<file path="config.mk">
export PLATFORM = ihp-sg13g2
export DESIGN_NAME = mesh_term_bank
export DESIGN_NICKNAME = d
export VERILOG_FILES = /design/src/rtl/mesh_term_pkg.sv /design/src/rtl/term_fifo.sv /design/src/rtl/mesh_term_bank.sv
export SDC_FILE = /design/constraint.sdc
export NUM_CORES = 2
export LEC_CHECK = 0
export BUFFER_PORTS_ARGS = -buffer_cell sg13g2_buf_2
export CAP_MARGIN = 40
export CELL_PAD_IN_SITES_DETAIL_PLACEMENT = 2
export CELL_PAD_IN_SITES_GLOBAL_PLACEMENT = 2
export CORE_ASPECT_RATIO = 0.75
export CORE_MARGIN = 18
export CORE_UTILIZATION = 48
export CTS_BUF_LIST = sg13g2_buf_2 sg13g2_buf_4 sg13g2_buf_8
export DETAILED_ROUTE_END_ITERATION = 16
export PLACE_DENSITY_LB_ADDON = 0.1
export SLEW_MARGIN = 20
export SYNTH_ARGS = -nofsm -noshare
export SYNTH_HDL_FRONTEND = slang
export SYNTH_SLANG_ARGS = --single-unit
export TNS_END_PERCENT = 100
</file>
<file path="constraint.sdc">
create_clock -name clk -period 2.2 [get_ports clk]
set_input_delay 0.11 -clock clk [delete_from_list [all_inputs] [get_ports clk]]
set_output_delay 0.11 -clock clk [all_outputs]
set_load 0.1 [all_outputs]
</file>
<file path="src/rtl/mesh_term_pkg.sv">
// Shared packet layout and helpers for the mesh terminal bank.
// Field offsets are measured from the top of the payload, so one layout works for any packet width.
// Layout, MSB first: Nxt_jump, id_row, id_colum, mode, payload.
package mesh_term_pkg;

  localparam int NXT_W  = 8;
  localparam int ROW_W  = 4;
  localparam int COL_W  = 4;
  localparam int MODE_W = 1;
  localparam int HDR_W  = NXT_W + ROW_W + COL_W + MODE_W;

  // Field offsets above the payload.
  localparam int MODE_OFF = 0;
  localparam int COL_OFF  = MODE_OFF + MODE_W;
  localparam int ROW_OFF  = COL_OFF + COL_W;
  localparam int NXT_OFF  = ROW_OFF + ROW_W;

  // Helpers work on a wide container; callers zero-extend in and truncate out.
  localparam int PKT_MAX_W = 128;

  // Build a packet with Nxt_jump forced to zero; payload must fit in pl_w bits.
  function automatic logic [PKT_MAX_W-1:0] mk_pkt(
    input logic [ROW_W-1:0]     row,
    input logic [COL_W-1:0]     col,
    input logic                 mode,
    input logic [PKT_MAX_W-1:0] payload,
    input int                   pl_w
  );
    logic [PKT_MAX_W-1:0] hdr;
    hdr = '0;
    hdr[NXT_OFF +: NXT_W]   = '0;
    hdr[ROW_OFF +: ROW_W]   = row;
    hdr[COL_OFF +: COL_W]   = col;
    hdr[MODE_OFF +: MODE_W] = mode;
    return (hdr << pl_w) | payload;
  endfunction

  // True when the packet targets this terminal or is a broadcast.
  function automatic logic addr_match(
    input logic [PKT_MAX_W-1:0]   pkt,
    input logic [ROW_W-1:0]       own_row,
    input logic [COL_W-1:0]       own_col,
    input logic [ROW_W+COL_W-1:0] bdcst,
    input int                     pl_w
  );
    logic [ROW_W+COL_W-1:0] dst;
    dst = (ROW_W+COL_W)'(pkt >> (pl_w + COL_OFF));
    return (dst == bdcst) || (dst == {own_row, own_col});
  endfunction

endpackage

</file>
<file path="src/rtl/term_fifo.sv">
// Synchronous first-word-fall-through FIFO; head reads as zero while empty.
// Latency: a push at edge n is visible on dout after edge n.
// Backpressure: a push is taken when not full, or when full with a same-cycle pop; a pop on empty is ignored.
module term_fifo #(
  parameter int W     = 32,
  parameter int DEPTH = 4
) (
  input  logic                   clk,
  input  logic                   reset,
  input  logic                   push,
  input  logic [W-1:0]           din,
  input  logic                   pop,
  output logic [W-1:0]           dout,
  output logic                   full,
  output logic                   empty,
  output logic [$clog2(DEPTH):0] count
);

  localparam int AW = $clog2(DEPTH);

  logic [W-1:0]  r_mem [DEPTH];
  logic [AW-1:0] r_wr_ptr;
  logic [AW-1:0] r_rd_ptr;
  logic [AW:0]   r_cnt;
  logic          w_full;
  logic          w_empty;
  logic          w_wr;
  logic          w_rd;

  assign w_full  = (r_cnt == (AW+1)'(DEPTH));
  assign w_empty = (r_cnt == '0);
  assign w_rd    = pop & ~w_empty;
  assign w_wr    = push & (~w_full | w_rd);

  assign full  = w_full;
  assign empty = w_empty;
  assign count = r_cnt;
  assign dout  = w_empty ? '0 : r_mem[r_rd_ptr];

  // Storage array: written only on an accepted push, contents need no reset.
  always_ff @(posedge clk) begin
    if (w_wr) r_mem[r_wr_ptr] <= din;
  end

  // Pointers wrap naturally (power-of-two depth); count tracks occupancy.
  always_ff @(posedge clk) begin
    if (reset) begin
      r_wr_ptr <= '0;
      r_rd_ptr <= '0;
      r_cnt    <= '0;
    end else begin
      if (w_wr) r_wr_ptr <= r_wr_ptr + 1'b1;
      if (w_rd) r_rd_ptr <= r_rd_ptr + 1'b1;
      case ({w_wr, w_rd})
        2'b10:   r_cnt <= r_cnt + 1'b1;
        2'b01:   r_cnt <= r_cnt - 1'b1;
        default: r_cnt <= r_cnt;
      endcase
    end
  end

endmodule

</file>
<file path="src/rtl/mesh_term_bank.sv">
// Per-terminal TX packet build + FIFO and RX address filter + FIFO for every mesh edge terminal.
// Latency: TX push and RX accept each become visible at the FIFO head one edge later.
// Backpressure: TX pushes on a full FIFO are dropped; RX pop to the mesh is withheld while the RX FIFO is full.
module mesh_term_bank
  import mesh_term_pkg::*;
#(
  parameter int          ROWS       = 2,
  parameter int          COLUMS     = 2,
  parameter int          pckg_sz    = 32,
  parameter int          fifo_depth = 4,
  parameter logic [7:0]  bdcst      = 8'hFF,
  localparam int         NTRMS      = 2*ROWS + 2*COLUMS,
  localparam int         PL_W       = pckg_sz - HDR_W
) (
  input  logic                     clk,
  input  logic                     reset,
  input  logic [NTRMS-1:0]         tx_push,
  input  logic [NTRMS*4-1:0]       tx_row,
  input  logic [NTRMS*4-1:0]       tx_col,
  input  logic [NTRMS-1:0]         tx_mode,
  input  logic [NTRMS*PL_W-1:0]    tx_payload,
  output logic [NTRMS-1:0]         tx_full,
  input  logic [NTRMS*4-1:0]       own_row,
  input  logic [NTRMS*4-1:0]       own_col,
  output logic [NTRMS*pckg_sz-1:0] data_out_i_in,
  output logic [NTRMS-1:0]         pndng_i_in,
  input  logic [NTRMS-1:0]         popin,
  input  logic [NTRMS*pckg_sz-1:0] data_out,
  input  logic [NTRMS-1:0]         pndng,
  output logic [NTRMS-1:0]         pop,
  input  logic [NTRMS-1:0]         rx_pop,
  output logic [NTRMS*pckg_sz-1:0] rx_data,
  output logic [NTRMS-1:0]         rx_valid,
  output logic [NTRMS*8-1:0]       err_cnt
);

  for (genvar k = 0; k < NTRMS; k++) begin : g_ch
    logic [PKT_MAX_W-1:0]          w_pl_ext;
    logic [PKT_MAX_W-1:0]          w_rx_ext;
    logic [pckg_sz-1:0]            w_tx_din;
    logic                          w_tx_empty;
    logic                          w_rx_full;
    logic                          w_rx_empty;
    logic                          w_match;
    logic [$clog2(fifo_depth):0]   w_tx_cnt;
    logic [$clog2(fifo_depth):0]   w_rx_cnt;
    logic                          w_cnt_unused;
    logic [7:0]                    r_err;

    // TX: assemble the outgoing packet from the transaction fields.
    assign w_pl_ext = PKT_MAX_W'(tx_payload[k*PL_W +: PL_W]);
    assign w_tx_din = pckg_sz'(mk_pkt(tx_row[k*4 +: 4], tx_col[k*4 +: 4],
                                      tx_mode[k], w_pl_ext, PL_W));

    term_fifo #(.W(pckg_sz), .DEPTH(fifo_depth)) u_tx_fifo (
      .clk   (clk),
      .reset (reset),
      .push  (tx_push[k]),
      .din   (w_tx_din),
      .pop   (popin[k]),
      .dout  (data_out_i_in[k*pckg_sz +: pckg_sz]),
      .full  (tx_full[k]),
      .empty (w_tx_empty),
      .count (w_tx_cnt)
    );

    assign pndng_i_in[k] = ~w_tx_empty;

    // RX: take from the mesh whenever there is room; keep only packets addressed here.
    assign pop[k]   = pndng[k] & ~w_rx_full & ~reset;
    assign w_rx_ext = PKT_MAX_W'(data_out[k*pckg_sz +: pckg_sz]);
    assign w_match  = addr_match(w_rx_ext, own_row[k*4 +: 4], own_col[k*4 +: 4], bdcst, PL_W);

    term_fifo #(.W(pckg_sz), .DEPTH(fifo_depth)) u_rx_fifo (
      .clk   (clk),
      .reset (reset),
      .push  (pop[k] & w_match),
      .din   (data_out[k*pckg_sz +: pckg_sz]),
      .pop   (rx_pop[k]),
      .dout  (rx_data[k*pckg_sz +: pckg_sz]),
      .full  (w_rx_full),
      .empty (w_rx_empty),
      .count (w_rx_cnt)
    );

    assign rx_valid[k] = ~w_rx_empty;

    // Occupancy counts are not needed here; full/empty carry the same information.
    assign w_cnt_unused = ^{w_tx_cnt, w_rx_cnt};

    // Count accepted packets that fail the address check, holding at 8'hFF.
    always_ff @(posedge clk) begin
      if (reset) begin
        r_err <= '0;
      end else if (pop[k] && !w_match && (r_err != 8'hFF)) begin
        r_err <= r_err + 8'd1;
      end
    end

    assign err_cnt[k*8 +: 8] = r_err;
  end

endmodule

</file>
# --- Word level (Yosys, flattened, before mapping) ---
# Memory sizes are Yosys's and may differ from the RTL's. A register that Yosys moved wholly into a read port is not among the register bits.
# Index checks and enable logic that the tools add are counted.
word_totals:
  regBits: 176
  ramBits: 1792
  inputBits: 546
  out_inout_bits: 608
  word_cells: 489
  n_memories: 16
mem_list:
  columns: ["name", "words", "word_bits", "rd", "rd_clocked_by_memory_dff", "write_ports", "line_no", "text"]
  rows:
  - ["g_ch[0].u_rx_fifo.r_mem", 4, 32, 1, 1, 1, "term_fifo.sv:21", "logic [W-1:0] r_mem [DEPTH];"]
  - ["g_ch[1].u_rx_fifo.r_mem", 4, 32, 1, 1, 1, "term_fifo.sv:21", null]
  - ["g_ch[2].u_rx_fifo.r_mem", 4, 32, 1, 1, 1, "term_fifo.sv:21", null]
  - ["g_ch[3].u_rx_fifo.r_mem", 4, 32, 1, 1, 1, "term_fifo.sv:21", null]
  - ["g_ch[4].u_rx_fifo.r_mem", 4, 32, 1, 1, 1, "term_fifo.sv:21", null]
  - ["g_ch[5].u_rx_fifo.r_mem", 4, 32, 1, 1, 1, "term_fifo.sv:21", null]
  - ["10 more memories", null, null, null, null, null, null, null]
classes:
  n_addsub: 72
  eq_ne: 72
  n_mux: 96
  bitwise: 113
  n_reduce_logical: 64
ops:
  columns: ["operator", "count"]
  rows:
  - ["32-bit 2-to-1 mux", 16]
  - ["24-bit by 15-bit bitwise OR with 24-bit output", 8]
  - ["3-bit case mux with 2 select lines", 16]
  - ["2-bit by 1-bit adder with 2-bit output, second input constant", 32]
  - ["8-bit by 1-bit adder with 8-bit output, second input constant", 8]
  - ["8-bit == test", 8]
  - ["8-bit == test, second input constant", 8]
  - ["2-bit 2-to-1 mux", 32]
  - ["8-bit inequality test, second input constant", 8]
  - ["1-bit bitwise AND", 56]
  - ["3-bit by 1-bit adder with 3-bit output, second input constant", 16]
  - ["3-bit == test, second input constant", 16]
  - ["3-bit zero test", 16]
  - ["3-bit by 1-bit subtractor with 3-bit output, second input constant", 16]
  - ["1-bit NOT", 33]
  - ["2-bit by 1-bit == test with 1-bit output, second input constant", 16]
  - ["2-bit == test, second input constant", 16]
  - ["1-bit 2-to-1 mux", 32]
  - ["2-bit nonzero test", 16]
  - ["1-bit logical AND", 16]
  - ["1-bit bitwise OR", 16]
  - ["1-bit zero test", 8]
  - ["1-bit logical OR", 8]

# --- Logic depth before layout (Yosys ltp) ---
depth:
  ltp_word: 8
  depth_mapped: 10

# --- Hierarchy ---
# Synthesis repeated with hierarchy kept, for this count alone.
unflattened:
  cells_unflattened: 7029
  area_unflattened_um2: 192030.4
by_module_without_submodules:
  columns: ["module", "instances", "cells_per_inst", "area_per_inst_um2", "seq_area_each_um2"]
  rows:
  - ["term_fifo", 16, 404, 11479.7, 6711.5]
  - ["mesh_term_bank", 1, 565, 8355.0, 3135.3]

# --- Least setup slack after synthesis ---
# OpenSTA, ideal clock, no wires.
synth_path:
  path_type: "reg-to-output"
  startpoint: "reg with a tool-made name"
  endpoint: "out data_out_i_in[10]"
  t_arrival_ns: 1.541
  slack_ns: 0.549
  path_stages_with_launch: 5
  path_buffers: 2
  cell_sequence: "dfrbpq_1 -> buf_2 -> buf_1 -> mux4_1 -> nor2b_1"
synth_lines:
  columns: ["element", "line_no", "text"]
  rows:
  - ["end, declared", "mesh_term_bank.sv:25", "output logic [NTRMS*pckg_sz-1:0] data_out_i_in,"]

==> out/metrics.csv <==
stage,metric,value,unit
sta,relative slew slack,69.64,%
critical_path,Crit Path Category,register to output pin,
clocking,Post-CTS Setup Bufs,0,
die,die width,737.5,µm
sta,clk_skew,0.01515,ns
final_layout,fin cells,10452,
synthesis,Synth warnings,1,
placed_design,post-DP HPWL,313900,µm
clocking,clk buf depth,4,
synthesis,"top cells by count, synth","2,000 x dfrbpq_1, 1,830 x mux2_1, 774 x buf_1",
sta,Total Neg Setup Slack,0,ns
route,1st-pass router iterations,5,
die,# IOs,1154,
sta,Worst Tran Pin Value,0.7613,ns
route,total wire length,405400,µm
power,leakage,11010,nW
synthesis,dominant cells by area after synthesis,"dfrbpq_1 55%, mux2_1 19%, mux4_1 9.6%",
clocking,total CTS buffers,331,
placed_design,placed cells,9627,
sta,max-fanout violation count,1,
hold_path,min-delay src,pndng[2],
flow_run,max cap viols,0,
synthesis,flop and latch count out of synthesis,2000,
critical_path,WP buf/inv,2,
critical_path,CP cell instances,buf_1 -> mux4_1 -> nor2b_1 -> buf_2,
power,Reg power frac,63.3,%
power,internal power,73.77,mW
synthesis,post-synthesis sequential area ratio,55.30,%
route,WL Metal3,173200,µm
clocking,clock latency on the worst-skew pair,0.51,ns
power,pwr dens,436.9,nW/µm²
grt,first-pass GRT wire length,588200,µm
placed_design,placer congestion estimate,0.5413,
critical_path,Crit path required time,2.09,ns
clocking,CTS tree,done,
route,vias,61122,
status,run status,"finished, violations left",
grt,gr usage total,12.13,%
critical_path,reg-to-reg setup timing slack,0.32,ns
final_layout,Area growth syn-to-layout,18.07,%
critical_path,Crit Reg-Reg Startpoint,g_ch[1].u_tx_fifo.count[1],
route,DR iter-0 viols,2697,
critical_path,FF-to-FF End,g_ch[1].u_tx_fifo.r_mem[0][20],
synthesis,largest area contributor in the netlist,dfrbpq_1,
status,failing checks,fanout limit,
die,DIE AREA,414600,µm²
critical_path,Critical Path Start Type,register,
power,P_sw,17.61,mW
grt,initial antenna violation count,25,
synthesis,Mapped Cells,7048,
route,DRT Metal2 WL,222000,µm
critical_path,crit path max fanout,8,
final_layout,share of layout cells above drive strength 1,15.24,%
route,Post-DRT Antenna Nets,0,
power,worst vdd ir,8.110,mV
final_layout,Layout Nets,10992,
clocking,clk sink count,2000,
grt,vias in the first global route,69851,
route,Metal4 WL,10090,µm
synthesis,Syn Area/Cell,25.14,µm²
critical_path,r2r worst-path depth,7,
synthesis,Synth top area share,55.30,%
sta,maximum achievable frequency,506.7,MHz
power,Gate power share,13.9,%
sta,"Min Clock Period, post-route",1.974,ns
route,Vias per Instance,5.848,
hold_path,Worst Hold End,g_ch[2].u_rx_fifo.count[2],
synthesis,top-count cell post-synth,dfrbpq_1,
grt,grt ovf,0,
clocking,# H-tree levels,6,
sta,Max Slew Vio Count,0,
critical_path,crit path capture type,output pin,
critical_path,CP max stage delay,0.40,ns
critical_path,critical path arrival,1.86,ns
critical_path,"delay-heaviest family, CP",buffers and inverters,
critical_path,CP max-delay cell,dfrbpq_1,
route,routed len/inst,38.79,µm
synthesis,predominant post-synthesis flop cell,dfrbpq_1,
sta,final hold violation count,0,
die,number of well taps,0,
placed_design,port bufs,1089,
clocking,"Reg clk slew, reported paths",0.03,ns
sta,final setup vio count,0,
power,sw frac,19.26,%
grt,largest net degree at the start of global routing,17,
clocking,Clock Tree Root,buf_8,
synthesis,Yosys cell types,38,
sta,Final period util,89.71,%
synthesis,synthesized area,177200,µm²
hold_path,Hold Path Depth,5,
sta,RSZ-0062 raised after global routing,no,
die,site row count,138,
die,Core Region,365600,µm²
die,Initial Utilization,48.46,%
route,DRC viols,0,
die,Die Ht,562.1,µm
power,Clock power frac,22.8,%
hold_path,worst min path class,primary input to register,
[worst reg2reg max path: stages, from the launching register on]
cell,delay (ns)
dfrbpq_1,0.23
buf_1,0.16
nor2_1,0.07
nand3b_1,0.07
nand2_1,0.12
nor3_1,0.61
buf_2,0.31
mux2_1,0.19
[final cells by class]
type / instances / area, µm²
diodes: 2 / 10.89
fillers: 19788 / 156400
inverters: 83 / 466.3
repair buffers: 2159 / 22550
tie cells: 2064 / 14980
flip-flops and latches: 2000 / 97990
clock buffers: 337 / 7949
multi-input cells: 3807 / 65220
[placed cells by master, fill, tap and decap left out, drive strengths merged]
master,Yosys,routed
and3,16,16
a221oi,19,19
nand3,60,60
nand4,30,30
dfrbpq,2000,2000
or3,20,20
dlygate4sd3,0,486
mux2,1830,1830
and2,310,310
buf,1156,2010
nand2,101,101
a22oi,5,5
xor2,64,64
nor2,202,202
xnor2,56,56
nand3b,25,25
nor2b,196,196
nor4,49,49
nand2b,63,63
a21oi,56,56
tielo,1,64
or2,16,16
or4,3,3
o21ai,92,92
a21o,40,40
mux4,448,448
antennanp,0,2
nor3,78,78
tiehi,1,2000
inv,83,83
and4,28,28
[flip-flops by register name, indices dropped and copies added (netlist names), named ones only]
name and count:
g_ch.u_rx_fifo.count 24, g_ch.u_rx_fifo.r_rd_ptr 16, g_ch.u_rx_fifo.r_mem 1024, g_ch.u_tx_fifo.r_rd_ptr 16, g_ch.u_tx_fifo.r_mem 768, g_ch.u_rx_fifo.r_wr_ptr 16
g_ch.r_err 64, g_ch.u_tx_fifo.count 24, g_ch.u_tx_fifo.r_wr_ptr 16
[power by group through the flow]
stage               Sequential, mW  Combinational [mW]  Clock (mW)
floorplan                     57.5                9.85           0
global placement              58.1                11.6           0
detailed placement            58.3                11.9           0
CTS                           57.8                12.6        21.0
global route                  58.2                13.5        22.4
finish                        57.9                12.7        20.8
[worst max path at each step]
stage | startpoint | to | slack (ns) | cells after the start
after detailed placement | data_out[209] | g_ch[6].u_rx_fifo.r_mem[0][28] | 0.16 | 8
after global routing | g_ch[6].u_rx_fifo.count[1] | rx_data[194] | 0.002 | 6
after floorplan | register | data_out_i_in[10] | 0.55 | 4
after global placement | data_out[209] | g_ch[6].u_rx_fifo.r_mem[3][9] | 0.15 | 9
final | register | data_out_i_in[36] | 0.23 | 4
after CTS | register | rx_data[54] | 0.02 | 5
[kinds of logic (layout without fill, tap and decap cells)]
group                  Yosys count  after routing  share of synthesized area [%]
AO/OA/AOI/OAI                  212            212                          1.243
XOR/XNOR                       120            120                         0.9832
buffers and inverters         1239           2579                          7.889
flip-flops                    2000           2000                          55.30
multiplexers                  2278           2278                          28.38
other                            2           2066                       0.008193
AND/OR/NAND/NOR               1197           1197                          6.194
[per-stage QoR]
stage,hold WS [ns],cell area [µm²],util (%),worst slack (ns),power [mW]
finish,0.1251,209200,57.22,0.2264,91.39
global route,0.003033,209200,57.22,0.002177,94.12
CTS,0.009906,209100,57.20,0.01886,91.48
detailed placement,0.2974,193200,52.85,0.1576,70.24
global placement,0.2892,193200,52.85,0.1530,69.75
floorplan,0.2976,192100,-,0.5493,67.37
[layer usage]
layer | track usage, % | share of wire (%)
Metal2 | 29.92 | 55
Metal3 | 18.99 | 43
Metal4 | 0.6427 | 2.5
Metal5 | 0 | 0.028
[timing repair]
action	CTS	global route
resized for setup	4	16
endpoints found under the hold margin	1915	0
hold buffers	486	0
setup endpoints to repair	29	83
No activity file was read; power rests on OpenSTA's default activity.
